$ cat src/rtl/alu_ops_pkg.sv
// rtl/alu_ops_pkg.sv - shared funct codes, FSM states, shift directions and funct decode
package alu_ops_pkg;

    localparam logic [5:0] SLL = 6'b000000;
    localparam logic [5:0] SRL = 6'b000010;
    localparam logic [5:0] SRA = 6'b000011;

    typedef enum logic [1:0] {
        IDLE  = 2'd0,
        SHIFT = 2'd1,
        DONE  = 2'd2
    } state_t;

    typedef enum logic [1:0] {
        LEFT        = 2'd0,
        RIGHT_LOGIC = 2'd1,
        RIGHT_ARITH = 2'd2
    } dir_t;

    typedef struct packed {
        logic supported;
        dir_t dir;
    } op_dec_t;

    // Maps a funct code to a shift direction; SRA is only legal when sra_en is set
    function automatic op_dec_t decode_funct(input logic [5:0] funct, input logic sra_en);
        op_dec_t r;
        r.supported = 1'b0;
        r.dir       = LEFT;
        case (funct)
            SLL: begin
                r.supported = 1'b1;
                r.dir       = LEFT;
            end
            SRL: begin
                r.supported = 1'b1;
                r.dir       = RIGHT_LOGIC;
            end
            SRA: begin
                r.supported = sra_en;
                r.dir       = sra_en ? RIGHT_ARITH : LEFT;
            end
            default: ;
        endcase
        return r;
    endfunction

endpackage

$ cat src/rtl/shift_sequencer_if.sv
// rtl/shift_sequencer_if.sv - request/response bundle between decode and the shift sequencer
interface shift_sequencer_if #(
    parameter int WIDTH = 32
) ();
    logic             start;
    logic [5:0]       Signal;
    logic [WIDTH-1:0] dataA;
    logic [WIDTH-1:0] dataB;
    logic             busy;
    logic             done;
    logic [WIDTH-1:0] dataOut;

    modport master (
        output start, Signal, dataA, dataB,
        input  busy, done, dataOut
    );

    modport slave (
        input  start, Signal, dataA, dataB,
        output busy, done, dataOut
    );
endinterface

$ cat src/rtl/shift_step.sv
// rtl/shift_step.sv - combinational single-bit shift of a vector in a chosen direction
module shift_step
    import alu_ops_pkg::*;
#(
    parameter int WIDTH = 32
) (
    input  dir_t             dir_i,
    input  logic [WIDTH-1:0] data_i,
    output logic [WIDTH-1:0] data_o
);

    // One bit per call; arithmetic right keeps replicating the current MSB
    always_comb begin
        data_o = data_i;
        case (dir_i)
            LEFT:        data_o = {data_i[WIDTH-2:0], 1'b0};
            RIGHT_LOGIC: data_o = {1'b0, data_i[WIDTH-1:1]};
            RIGHT_ARITH: data_o = {data_i[WIDTH-1], data_i[WIDTH-1:1]};
            default:     data_o = data_i;
        endcase
    end

endmodule

$ cat src/rtl/shift_sequencer.sv
// rtl/shift_sequencer.sv - iterative one-bit-per-clock shifter; SHIFT_SRA_EN enables SRA
module shift_sequencer
    import alu_ops_pkg::*;
#(
    parameter int WIDTH = 32,
    parameter int CNT_W = 6
) (
    input  logic             clk,
    input  logic             reset,
    shift_sequencer_if.slave bus
);

`ifdef SHIFT_SRA_EN
    localparam logic SRA_EN = 1'b1;
`else
    localparam logic SRA_EN = 1'b0;
`endif

    state_t           state_q, state_d;
    logic [WIDTH-1:0] work_q, work_d;
    logic [CNT_W-1:0] cnt_q, cnt_d;
    dir_t             dir_q, dir_d;
    logic [WIDTH-1:0] dataOut_q, dataOut_d;

    op_dec_t          dec;
    logic [CNT_W-1:0] amt;
    logic [WIDTH-1:0] step_out;

    assign dec = decode_funct(bus.Signal, SRA_EN);

    // Clamp over the full dataB so huge amounts still mean "shift everything out"
    assign amt = (bus.dataB >= WIDTH'(WIDTH)) ? CNT_W'(WIDTH) : bus.dataB[CNT_W-1:0];

    shift_step #(.WIDTH(WIDTH)) u_step (
        .dir_i  (dir_q),
        .data_i (work_q),
        .data_o (step_out)
    );

    // FSM state register
    always_ff @(posedge clk) begin
        if (reset) state_q <= IDLE;
        else       state_q <= state_d;
    end

    // FSM next state: a start is only honoured in IDLE, so busy/done cycles drop it
    always_comb begin
        state_d = state_q;
        case (state_q)
            IDLE:    if (bus.start) state_d = SHIFT;
            SHIFT:   if (cnt_q == '0) state_d = DONE;
            DONE:    state_d = IDLE;
            default: state_d = IDLE;
        endcase
    end

    // FSM outputs; done is masked by reset so it can never appear with reset high
    always_comb begin
        bus.busy    = (state_q != IDLE);
        bus.done    = (state_q == DONE) && !reset;
        bus.dataOut = dataOut_q;
    end

    // Datapath next state: latch operands on accept, shift while counting, publish on exit
    always_comb begin
        work_d    = work_q;
        cnt_d     = cnt_q;
        dir_d     = dir_q;
        dataOut_d = dataOut_q;
        case (state_q)
            IDLE: begin
                if (bus.start) begin
                    dir_d = dec.dir;
                    if (dec.supported) begin
                        work_d = bus.dataA;
                        cnt_d  = amt;
                    end else begin
                        work_d = '0;
                        cnt_d  = '0;
                    end
                end
            end
            SHIFT: begin
                if (cnt_q != '0) begin
                    work_d = step_out;
                    cnt_d  = cnt_q - CNT_W'(1);
                end else begin
                    dataOut_d = work_q;
                end
            end
            default: ;
        endcase
    end

    // Datapath registers
    always_ff @(posedge clk) begin
        if (reset) begin
            work_q    <= '0;
            cnt_q     <= '0;
            dir_q     <= LEFT;
            dataOut_q <= '0;
        end else begin
            work_q    <= work_d;
            cnt_q     <= cnt_d;
            dir_q     <= dir_d;
            dataOut_q <= dataOut_d;
        end
    end

endmodule

$ cat src/flat_wrapper.sv
// flat-port wrapper written by rule: the top's interface ports become plain ports
module shift_sequencer_flat import alu_ops_pkg::*;
#(
    parameter int WIDTH = 32,
    parameter int CNT_W = 6
)
  (clk, reset, bus_start, bus_Signal, bus_dataA, bus_dataB, bus_busy, bus_done, bus_dataOut);
  shift_sequencer_if #(.WIDTH(WIDTH)) bus_i ();
  input  logic clk;
  input  logic reset;
  input wire logic [$bits(bus_i.start)-1:0] bus_start;
  input wire logic [$bits(bus_i.Signal)-1:0] bus_Signal;
  input wire logic [$bits(bus_i.dataA)-1:0] bus_dataA;
  input wire logic [$bits(bus_i.dataB)-1:0] bus_dataB;
  output wire logic [$bits(bus_i.busy)-1:0] bus_busy;
  output wire logic [$bits(bus_i.done)-1:0] bus_done;
  output wire logic [$bits(bus_i.dataOut)-1:0] bus_dataOut;
  assign bus_i.start = bus_start;
  assign bus_i.Signal = bus_Signal;
  assign bus_i.dataA = bus_dataA;
  assign bus_i.dataB = bus_dataB;
  assign bus_busy = bus_i.busy;
  assign bus_done = bus_i.done;
  assign bus_dataOut = bus_i.dataOut;
  shift_sequencer #(.WIDTH(WIDTH), .CNT_W(CNT_W)) u_core (.clk(clk), .reset(reset), .bus(bus_i));
endmodule
$ cat config.mk
export PLATFORM = asap7
export DESIGN_NAME = shift_sequencer_flat
export DESIGN_NICKNAME = d
export VERILOG_FILES = /design/src/rtl/alu_ops_pkg.sv /design/src/rtl/shift_sequencer_if.sv /design/src/rtl/shift_step.sv /design/src/rtl/shift_sequencer.sv /design/src/flat_wrapper.sv
export SDC_FILE = /design/constraint.sdc
export NUM_CORES = 1
export LEC_CHECK = 0
export BUFFER_PORTS_ARGS = -buffer_cell BUFx2_ASAP7_75t_R
export CORE_MARGIN = 3
export CORE_UTILIZATION = 35
export CORNER = WC
export CTS_BUF_LIST = BUFx2_ASAP7_75t_R BUFx4_ASAP7_75t_R BUFx8_ASAP7_75t_R
export CTS_CLUSTER_DIAMETER = 40
export DETAILED_ROUTE_END_ITERATION = 6
export GPL_TIMING_DRIVEN = 0
export HOLD_SLACK_MARGIN = 12.0
export PLACE_DENSITY = 0.66
export SLEW_MARGIN = 30
export SYNTH_ARGS = -nofsm -noshare
export SYNTH_HDL_FRONTEND = slang
export SYNTH_SLANG_ARGS = --single-unit
$ cat constraint.sdc
# times in ps, capacitances in fF
create_clock -name clk -period 500 [get_ports clk]
set_input_delay 100 -clock clk [delete_from_list [all_inputs] [get_ports clk]]
set_output_delay 100 -clock clk [all_outputs]
set_load 2 [all_outputs]
# ---- Word-level counts from Yosys, hierarchy flattened
# Cells that the tools add are included.
dict set report op_classes {
  add_sub_neg 1
  mul 0
  div_mod_pow 0
  magnitude_cmp 1
  eq_ne 11
  n_shift 0
  mux 14
  bitwise_logic 1
  n_reduce_logical 15
}
# operator n
set op_table {}
lappend op_table {{$mux W32} 3}
lappend op_table {{$pmux W32 S3} 1}
lappend op_table {{$pmux W32 S2} 1}
lappend op_table {{$ge A32 B6 Y1 const B} 1}
lappend op_table {{$mux W6} 4}
lappend op_table {{$logic_not A6 Y1} 2}
lappend op_table {{$pmux W6 S2} 1}
lappend op_table {{$eq A6 B2 Y1 const B} 1}
lappend op_table {{$pmux W3 S2} 1}
lappend op_table {{$reduce_and A2 Y1} 3}
lappend op_table {{$reduce_bool A6 Y1} 1}
lappend op_table {{$sub A6 B1 Y6 const B} 1}
lappend op_table {{$reduce_and A5 Y1} 1}
lappend op_table {{$eq A2 B1 Y1 const B} 2}
lappend op_table {{$eq A2 B2 Y1 const B} 2}
lappend op_table {{$logic_not A2 Y1} 2}
lappend op_table {{$mux W2} 2}
lappend op_table {{$ne A2 B1 Y1 const B} 2}
lappend op_table {{$ne A2 B2 Y1 const B} 2}
lappend op_table {{$ne A4 B4 Y1 const B} 1}
lappend op_table {{$pmux W2 S2} 1}
lappend op_table {{$reduce_and A4 Y1} 1}
lappend op_table {{$reduce_bool A2 Y1} 2}
lappend op_table {{$ne A3 B3 Y1 const B} 1}
lappend op_table {{other kinds (4)} 4}
dict set report word_totals {
  ff_bits 74
  latchBits 0
  mem_bits_rw 0
  mem_bits_ro 0
  inputBits 73
  out_inout_bits 34
  word_cells 49
  mem_count 0
}

# ---- Depth between registers and ports, before layout
# Gate-level depths: netlist (run 1).
dict set report depth {
  word_depth 5
  depth_mapped 8
  mapped_depth_nobuf 5
}

# ---- Modules after synthesis
# From an unflattened synthesis (run 1), not the netlist that was laid out.
dict set report hier_totals {
  cells_unflattened 572
  area_unflattened_um2 67.374
}
# module n_inst cells_per_inst area_each_um2 seq_area_each_um2
set modules_own_cells {}
lappend modules_own_cells {shift_sequencer 1 426 52.503 21.287}
lappend modules_own_cells {shift_step 1 146 14.872 0.000}

# ---- Worst setup path after synthesis (run 1)
# Ideal clock, no wire load.
dict set report synth_timing {
  path_type {input to register}
  startpoint {input bus_Signal[0]}
  endpoint {register u_core.work_q[8]}
  setup_time_ps 26.8
  arrival_ps 409.1
  required_time_ps 473.2
  setup_slack_ps 64.0
  path_stages 6
  path_buffers 2
  path_cell_list {OR5x1 AOI21x1 BUFx2 AO221x1 OA211x2 BUFx6f}
}
dict set report synth_between {
  elab_chain_len 5
  elab_cells_between_ends 6
  cone_classes {1 x eq/ne; 4 x mux; 1 x reduce/logical}
}
# element line
set synth_rtl {}
lappend synth_rtl {{start: declaration} flat_wrapper.sv:12} ;# input wire logic [$bits(bus_i.Signal)-1:0] bus_Signal;
lappend synth_rtl {{$eq A6 B2 Y1 / $logic_not A6 Y1 (equally long branches)} alu_ops_pkg.sv:30} ;# case (funct)
lappend synth_rtl {{$pmux W3 S2 *} alu_ops_pkg.sv:30}
lappend synth_rtl {{$mux W32 *} shift_sequencer.sv:74} ;# if (dec.supported) begin
lappend synth_rtl {{$mux W32 *} shift_sequencer.sv:72} ;# if (bus.start) begin
lappend synth_rtl {{$pmux W32 S2 *} shift_sequencer.sv:70} ;# case (state_q)
lappend synth_rtl {{end signal: assignment} shift_sequencer.sv:103} ;# work_q <= work_d;
lappend synth_rtl {{end: declaration} shift_sequencer.sv:20} ;# logic [WIDTH-1:0] work_q, work_d;
# Every way passes the cells marked *; elsewhere a longest branch is shown, timed or not. The select of a mux whose other input is x is not followed.
# A chain may end at the register's enable or synchronous reset.

# ---- Final worst setup path (run 1)
dict set report layout_timing {
  startpoint {register u_core.state_q[0]}
  endpoint {register u_core.work_q[24]}
}
dict set report layout_between {
  elab_chain_len 3
  elab_cells_between_ends 8
  cone_classes {4 x eq/ne; 1 x mux; 3 x reduce/logical}
}
# element line
set layout_rtl {}
lappend layout_rtl {{start: declaration} shift_sequencer.sv:19} ;# state_t state_q, state_d;
lappend layout_rtl {{start signal: assignment} shift_sequencer.sv:43} ;# else state_q <= state_d;
lappend layout_rtl {{$eq A2 B1 Y1 / $logic_not A2 Y1 (equally long branches)} shift_sequencer.sv:70}
lappend layout_rtl {{$ne A4 B4 Y1 (no line), or another cell as far along} n/a}
lappend layout_rtl {{$reduce_and A4 Y1 (no line)} n/a}
# Several ways; a longest one is shown, not always the timed one.

==> impl_metrics.ini, run 1 <==
[route]
m4_length_um = 263
dr.pass1.iters = 5
drc = 0
ant_nets = 0
wl_m3_um = 661
wl_per_cell_um = 2.29
wl_m2_um = 558
vias_per_cell = 6.70
dr.first_iter.drc_count = 139
via_count = 4727
routed_wl_um = 1620

[hold_path]
hp-class = in -> reg

[layout]
n_antenna_cell = 0
fin_nets = 680
syn_to_final_growth_pct = 19.4
fill_cells = 879
drive_above_1_share_pct = 49.6

[logic_synthesis]
yosysSeqAreaShare_pct = 35.0
ys_warn_count = 1
avgSynthCellArea_sq_um = 0.124
synth_nets = 563
synth.most_common_cell = DFFHQNx1
ys_top_cells_by_count = 73 x DFFHQNx1, 69 x INVx1, 68 x OA211x2, 65 x BUFx2, 53 x AO21x1
synth.top_cell.area_share_pct = 35.0
netlist_area_sq_um = 60.8
postSynthCellCount = 490
synthTopCellsByArea = DFFHQNx1 35%, OA211x2 13%, BUFx6f 8.2%, BUFx2 7.8%, AO21x1 7.6%
synth.largest_area_cell = DFFHQNx1
yosys_most_used_dff = DFFHQNx1
synth-async-reset-ratio_pct = 0
synthDistinctLibCells = 31
ys_seq_elements = 73

[timing]
finalHoldViolations = 0
post-route-period-util_pct = 89.9
final-max-slew-violation-count = 0
skew_ps = 6.11
relSlewSlack_pct = 64.2
finalSetupViolations = 0
fin_ws_ps = 50.4
rsz0062_at_grt = false
fin_crit_ps = 450
tightest_slew_ps = 114
clock.fmax_mhz = 2220

[clocking]
clk_root_buffer_cell = BUFx4
clk_pin_slew_worst_paths_ps = 33
cts_tree = done
cts_resized = 0
hold_buffers = 0
cts_setup_buffers = 0
clock-sinks = 73
clk_latency_ps = 93
cts_max_path_buffers = 2
htree_levels = 3
numCtsBuffers = 9

[pwr]
clkPwrFrac_pct = 14.4
sw_frac_of_total_pct = 32.1
switchingPower_mw = 0.169
peakVddDrop_v = 0.00146
seqPwrFrac_pct = 39.1
combPwrFrac_pct = 46.5
total_power_mw = 0.527
power.internal_mw = 0.356
power_leakage_nw = 986
pwr_density_cell_nw_per_um2 = 7260

[place]
dp_worst_setup_slack_ps = -3.81
port_buffers = 106
gp_congestion = 0.551
dp_hpwl_um = 1280

[setup_path]
slowest_stage = DFFHQNx1
crit_chain = INVx1, NOR2x1, OR3x2, BUFx6f, AO221x1, OA211x2, BUFx6f
end_kind = register
cp.required_ps = 590
cp.arrival_ps = 539
critPathMaxFanout = 10
critPathMaxStageDelay_ps = 105
worstSetupPathType = reg -> reg
crit_top_cell = BUFx6f
cp_num_buf_inv = 3
crit_family = buffers and inverters
setup.worst_path.start_class = register

[global_route]
grt_pass1_wl_um = 2430
gr-usage-all-layers_pct = 5.29
gr-total-overflow = 0
grt_pass1_vias = 4499
grt_max_degree = 12

[die]
ios = 107
start_util_pct = 36.5
dieArea_sq_um = 368
die_x_um = 19.2
die_h_um = 19.2
core-area_sq_um = 167
num_rows = 47

[flow_run]
maxCapViolCount = 0

[run_status]
status = completed
## power groups by stage
stage / registers, mW / logic [mW] / clock network, mW
floorplan: 0.209 / 0.201 / 0
global placement: 0.211 / 0.244 / 0
detailed placement: 0.212 / 0.246 / 0
CTS: 0.206 / 0.247 / 0.0779
global route: 0.207 / 0.258 / 0.0826
finish: 0.206 / 0.245 / 0.0761
## state kept, by name (all words and copies together), names as in the netlist
register,cells
u_core.bus.dataOut,32
u_core.cnt_q,6
u_core.work_q,32
u_core.dir_q,1
u_core.state_q,2
## area by class of cell
cell class	instances	area, sq um	area share (%)
well taps	94	2.74	3.78
inverters	69	3.02	4.16
repair buffers	106	7.73	10.6
plain buffers	103	10.1	13.9
clock buffers	11	1.06	1.47
clock inverters	4	0.248	0.342
multi-input cells	245	26.4	36.4
flip-flops and latches	73	21.3	29.3
## through the flow
stage                     TNS, ps  area, sq um  utilization, %  hold WS, ps  std cells
after floorplan                 0         60.8               -         89.7        490
after global placement      -11.9         71.3            42.8         94.2        690
after detailed placement    -13.9         71.3            42.8         95.1        690
after CTS                       0         72.6            43.6         29.1        705
after global routing            0         72.6            43.6         26.1        705
final                           0         72.6            43.6         34.5        705
## layout by cell type, fill, tap and decap left out, drive strengths merged
master  instances
NAND2          20
AO21           53
AOI211          3
AND5            1
DFFHQN         73
AOI221          1
XOR2            1
OR5             3
XNOR2           1
OR2             2
AND4            3
AND2            4
AO221          30
OR3             2
OAI21           3
AO33            1
NOR3            1
NOR2           32
AOI21           3
OAI22           1
AO32            2
OA211          68
OR4             7
INV            73
BUF           220
AND3            3
## path summary, 6_finish.rpt
kind / slack, ps / startpoint / cells after the start / endpoint
setup / recovery: 50 / u_core.state_q[0] / 7 / u_core.work_q[24]
hold / removal: 35 / reset / 2 / u_core.cnt_q[3]
setup reg to reg: 50 / u_core.state_q[0] / 7 / u_core.work_q[24]
hold reg to reg: 96 / u_core.cnt_q[3] / 1 / u_core.cnt_q[3]
## routing by layer
layer  track usage (%)  vias to the layer above  share of wire (%)
M7                   0                        -                  0
M6                   0                        0                  0
M5                3.09                        0                8.2
M4                3.80                       74                 16
M3                8.98                      327                 41
M2                10.4                     2448                 35
M1                   -                     1878                  -
## kinds of logic (layout without fill, tap and decap cells)
logic type | after synthesis | after routing | synth area share (%)
simple gates | 78 | 78 | 11.8
xor+xnor | 2 | 2 | 0.528
compound gates | 165 | 165 | 31.1
buf+inv | 172 | 293 | 21.5
flops | 73 | 73 | 35.0
## worst register-to-register path: cells and delay by family (launching register included)
kind | cells | stage delay [ps]
buf+inv | 3 | 121
simple gates | 2 | 117
flops | 1 | 105
compound gates | 2 | 104
Power figures use the tool's default switching activity.
==> inputs of run 2 (changes only) <==
--- a/config.mk
+++ b/config.mk
@@ -6,6 +6,7 @@
 export NUM_CORES = 1
 export LEC_CHECK = 0
 export BUFFER_PORTS_ARGS = -buffer_cell BUFx2_ASAP7_75t_R
+export CORE_ASPECT_RATIO = 2
 export CORE_MARGIN = 3
 export CORE_UTILIZATION = 35
 export CORNER = WC
@@ -14,7 +15,7 @@
 export DETAILED_ROUTE_END_ITERATION = 6
 export GPL_TIMING_DRIVEN = 0
 export HOLD_SLACK_MARGIN = 12.0
-export PLACE_DENSITY = 0.66
+export PLACE_DENSITY = 0.61
 export SLEW_MARGIN = 30
 export SYNTH_ARGS = -nofsm -noshare
 export SYNTH_HDL_FRONTEND = slang
==> run 2 against run 1 <==
Via count increased by 0.63%. Clock power increased by 12%. Worst setup slack got worse by 0.10 ps. Global-route usage increased by 0.16 points. Sequential share of layout area decreased by 0.57 points. Largest power group unchanged. Highest routed layer unchanged.
==> impl_metrics.ini, run 2 (synthesis gave the netlist of run 1 again) <==
[setup_path]
startpoint = u_core.state_q[0]
cp.required_ps = 591
rr_worst_depth = 7
worstSetupPathType = reg -> reg
r2r_setup_slack_ps = 50
critPathMaxFanout = 10
reg2reg_from = u_core.state_q[0]
crit-reg2reg-capture = u_core.work_q[10]
end_kind = register
setup.worst_path.start_class = register
cp.arrival_ps = 541

[global_route]
grt_pass1_wl_um = 2530
grt_pass1_vias = 4606
grt_max_degree = 13
gr-total-overflow = 0
gr-usage-all-layers_pct = 5.44

[route]
via_count = 4757
drc = 0
vias_per_cell = 6.36
routed_wl_um = 1730
wl_per_cell_um = 2.31
dr.pass1.iters = 4
dr.first_iter.drc_count = 137
ant_nets = 0

[place]
dp_worst_setup_slack_ps = -2.15
dp_hpwl_um = 1430
placed_area_sq_um = 72.5
gp_congestion = 0.561
placed_cells = 732
port_buffers = 106

[layout]
finalInstanceArea_sq_um = 74.0
stdcell_count = 748
drive_above_1_share_pct = 49.7
final_cell_mix = 172 x BUFx2, 73 x DFFHQNx1, 69 x INVx1
syn_to_final_growth_pct = 21.8
fin_nets = 680
final_common_cell = BUFx2
n_antenna_cell = 0

[die]
core-area_sq_um = 171
die_x_um = 15.3
start_util_pct = 35.6
num_rows = 68
dieArea_sq_um = 377
ios = 107
die_h_um = 24.6

[timing]
skew_ps = 7.30
fin_crit_ps = 450
clock.fmax_mhz = 2220
relSlewSlack_pct = 66.4
post-route-period-util_pct = 89.9
fin_ws_ps = 50.3
finalHoldViolations = 0
tightest_slew_ps = 108
finalSetupViolations = 0
final-max-slew-violation-count = 0
rsz0062_at_grt = false

[clocking]
clk_pin_slew_worst_paths_ps = 38
cts_max_path_buffers = 2
numCtsBuffers = 9
clock-sinks = 73
cts_resized = 0
hold_buffers = 0
clk_root_buffer_cell = BUFx4
cts_tree = done
htree_levels = 3
clk_latency_ps = 95
cts_setup_buffers = 0

[run_status]
status = completed

[hold_path]
min_path_cells = 2
hp-class = in -> reg
hold_path_startpoint = reset
hold_path_end = u_core.cnt_q[1]

[pwr]
pwr_density_cell_nw_per_um2 = 7280
power_leakage_nw = 990
total_power_mw = 0.539
peakVddDrop_v = 0.00167

[flow_run]
maxCapViolCount = 0
==> run 2: per-stage QoR <==
step	util, %	hold slack [ps]	setup TNS (ps)
4_1_cts	43.4	23.7	0
3_3_place_gp	42.5	94.6	-2.85
5_1_grt	43.4	21.8	0
6_report	43.4	26.6	0
3_5_place_dp	42.5	97.0	-5.06
2_1_floorplan	-	89.7	0
==> run 2: routing by layer <==
metal | up-vias | GRT usage (%) | share of wire, % | routed length, um
M1 | 1879 | - | - | -
M2 | 2559 | 8.99 | 31 | 539
M3 | 258 | 11.0 | 48 | 838
M4 | 61 | 4.13 | 15 | 252
M5 | 0 | 2.60 | 5.8 | 101
M6 | 0 | 0 | 0 | 0
M7 | - | 0 | 0 | 0
==> run 2: area by class of cell <==
type,count,area [sq um]
Inverter,69,3.02
Clock buffer,11,1.17
Clock inverter,5,0.365
Timing Repair Buffer,106,7.73
Fill cell,910,96.5
Multi-Input combinational cell,245,26.4
Tap cell,136,3.97
Buffer,103,10.1
Sequential cell,73,21.3
==> run 2: worst max path at each step <==
stage                         to  slack, ps  cells after the start
2_1_floorplan   u_core.work_q[8]         64                      6
5_1_grt        u_core.work_q[12]         32                      7
3_5_place_dp    u_core.work_q[6]         -2                      7
3_3_place_gp    u_core.work_q[5]         -2                      7
6_report       u_core.work_q[10]         50                      7
4_1_cts                 bus_done         50                      3
==> run 2: report_power, final <==
part,switching (mW),internal (mW)
clock network,0.0501,0.0353
registers,0.0176,0.188
logic,0.109,0.138
==> run 2: critical path, stage by stage (launching register included) <==
cell	delay, ps
DFFHQNx1	106
INVx1	50
NOR2x1	39
OR3x2	76
BUFx6f	41
AO221x1	48
OA211x2	56
BUFx6f	27
==> inputs of run 3 (changes only) <==
--- a/config.mk
+++ b/config.mk
@@ -19,4 +19,6 @@
 export SLEW_MARGIN = 30
 export SYNTH_ARGS = -nofsm -noshare
 export SYNTH_HDL_FRONTEND = slang
+export SYNTH_HIERARCHICAL = 1
+export SYNTH_MINIMUM_KEEP_SIZE = 0
 export SYNTH_SLANG_ARGS = --single-unit
==> run 3 against run 2 <==
Via count up 17%. Highest routed layer unchanged. Final cell count rose by 12%. Clock power shrank 4.2%. Utilization down 0.38 points. Die area up 7.3%. Non-clock buffer count decreased by 22. Global-route usage rose by 0.29 points. Clock-buffer cell count stayed put. Worst hold slack better by 18 ps. Combinational power grew 17%. Critical path depth is 1 higher. Flip-flop and latch count is the same.
==> impl_metrics.ini, run 3 <==
[run_status]
status = completed

[route]
vias_per_cell = 6.64
ant_nets = 0
routed_wl_um = 1960
via_count = 5547
dr.first_iter.drc_count = 190
dr.pass1.iters = 4
wl_per_cell_um = 2.34
drc = 0

[logic_synthesis]
synth_comb_area_leader = compound AO/OA/AOI/OAI gates
ys_top_cells_by_count = 77 x INVx1, 73 x DFFHQNx1, 71 x BUFx2, 62 x OA211x2, 45 x AO21x1
synth-simple-area-share_pct = 17.1
synth-async-reset-ratio_pct = 0
postSynthCellCount = 572
synthAdderAreaFrac_pct = 0
netlist_area_sq_um = 67.4
avgSynthCellArea_sq_um = 0.118
synth-compound-area-share_pct = 34.5
ys_warn_count = 34
synth_xor_area_share_pct = 0.952
synth.top_cell.area_share_pct = 31.6
synth.most_common_cell = INVx1
yosys_most_used_dff = DFFHQNx1
synth.largest_area_cell = DFFHQNx1
yosysSeqAreaShare_pct = 31.6
synthDistinctLibCells = 28
synth_nets = 645
ys_seq_elements = 73
synthTopCellsByArea = DFFHQNx1 32%, OA211x2 11%, BUFx2 7.7%, AO221x1 6.9%, AO21x1 5.8%

[pwr]
pwr_density_cell_nw_per_um2 = 7180
peakVddDrop_v = 0.00186
sw_frac_of_total_pct = 35.3
total_power_mw = 0.579
seqPwrFrac_pct = 35.7
switchingPower_mw = 0.204
power_leakage_nw = 1020
power.internal_mw = 0.374
clkPwrFrac_pct = 14.1
combPwrFrac_pct = 50.1

[layout]
final_common_cell = BUFx2
drive_above_1_share_pct = 52.4
final_cell_mix = 178 x BUFx2, 77 x INVx1, 73 x DFFHQNx1
syn_to_final_growth_pct = 19.6
fin_nets = 761
n_antenna_cell = 0
finalInstanceArea_sq_um = 80.6
fill_cells = 1011

[setup_path]
startpoint = u_core/cnt_q[0]
r2r_setup_slack_ps = 61
cp.arrival_ps = 511
setup.worst_path.start_class = register
reg2reg_from = u_core/cnt_q[0]
end_kind = register
slowest_stage = DFFHQNx1
worstSetupPathType = reg -> reg
critPathMaxFanout = 10
crit_top_cell = BUFx6f
critPathMaxStageDelay_ps = 109
cp.required_ps = 572
crit_chain = AND2x2, AND3x1, BUFx6f, AO21x2, BUFx6f, BUFx6f, NAND2x1, AND3x1

[global_route]
grt_pass1_vias = 5341
gr-usage-all-layers_pct = 5.73
grt_max_degree = 13
gr-total-overflow = 0
grt_pass1_wl_um = 2900

[timing]
final-max-slew-violation-count = 0
fin_tns_setup_ps = 0
rsz0062_at_grt = false
clock.fmax_mhz = 2280
fin_ws_ps = 61.1
post-route-period-util_pct = 87.8
finalHoldViolations = 0
finalSetupViolations = 0
tightest_slew_ps = 88.0
relSlewSlack_pct = 72.5
skew_ps = 7.76
fin_crit_ps = 439

[die]
die_h_um = 25.6
die_x_um = 15.8
num_rows = 71
ios = 107
core-area_sq_um = 187
start_util_pct = 36.0
dieArea_sq_um = 405

[clocking]
clk_latency_ps = 95
clock-sinks = 73
hold_buffers = 0
clk_root_buffer_cell = BUFx4
numCtsBuffers = 9
cts_tree = done
cts_max_path_buffers = 2
cts_setup_buffers = 0
cts_resized = 0
clk_pin_slew_worst_paths_ps = 39
htree_levels = 3

[place]
dp_worst_setup_slack_ps = 36.4
placed_area_sq_um = 79.2
port_buffers = 105
gp_congestion = 0.579
dp_hpwl_um = 1590

[hold_path]
hp-class = in -> reg
hold_path_startpoint = reset

[flow_run]
maxCapViolCount = 0
run 3: cell count changes in the layout (fill, tap and decap cells not counted), moves of 6 or more:
cell	previous run	this run
BUFx2	172	178
BUFx6f	34	6
OA21x2	0	30
AO21x2	0	23
NAND2x1	20	34
AO21x1	53	45
INVx1	69	77
OR2x2	2	32
OA211x2	68	62
NOR2x1	32	1
AND3x1	3	41
run 3: per-layer routing:
layer	wire length, um	track usage, %	vias up	share of wire (%)
M4	295	4.18	60	15
M6	0	0	0	0
M1	-	-	2201	-
M2	619	9.72	2970	32
M7	0	0	-	0
M5	96	2.30	0	4.9
M3	947	11.8	316	48
run 3: worst max-delay path: cells and delay by family (launching register included):
kind            cells  cell delay, ps
compound gates      1              46
buf+inv             3             108
flops               1             109
simple gates        4             149
run 3: kinds of logic after synthesis:
| group | count (synthesis) |
|---|---|
| xor+xnor | 4 |
| other cells | 1 |
| flops | 73 |
| simple gates | 129 |
| buf+inv | 160 |
| compound gates | 205 |
run 3: path summary, 6_finish.rpt:
path	to	cells past startpoint
max	u_core/work_q[28]	8
min	u_core/state_q[0]	2
max reg2reg	u_core/work_q[28]	8
min reg2reg	u_core/work_q[23]	2
run 3: power by group through the flow:
stage / clock network [mW] / registers, mW / logic (mW)
after floorplan: 0 / 0.211 / 0.236
after global placement: 0 / 0.212 / 0.287
after detailed placement: 0 / 0.213 / 0.290
after CTS: 0.0833 / 0.207 / 0.291
after global routing: 0.0873 / 0.208 / 0.306
final: 0.0818 / 0.207 / 0.290
run 3: final cells by class:
type	count	area, sq um	share of cell area [%]
plain buffers	82	7.19	8.92
clock buffers	11	1.06	1.32
clock inverters	5	0.379	0.470
inverters	78	3.44	4.27
multi-input cells	338	35.4	43.9
flip-flops and latches	73	21.3	26.4
well taps	142	4.14	5.14
tie cells	1	0.0437	0.0543
repair buffers	105	7.65	9.50
run 3: through the flow:
stage,hold WS (ps),util [%],instances
final,44.3,43.0,835
after global routing,39.1,43.0,835
after CTS,41.7,43.0,835
after detailed placement,97.3,42.3,819
after global placement,97.2,42.3,819
after floorplan,95.0,-,572
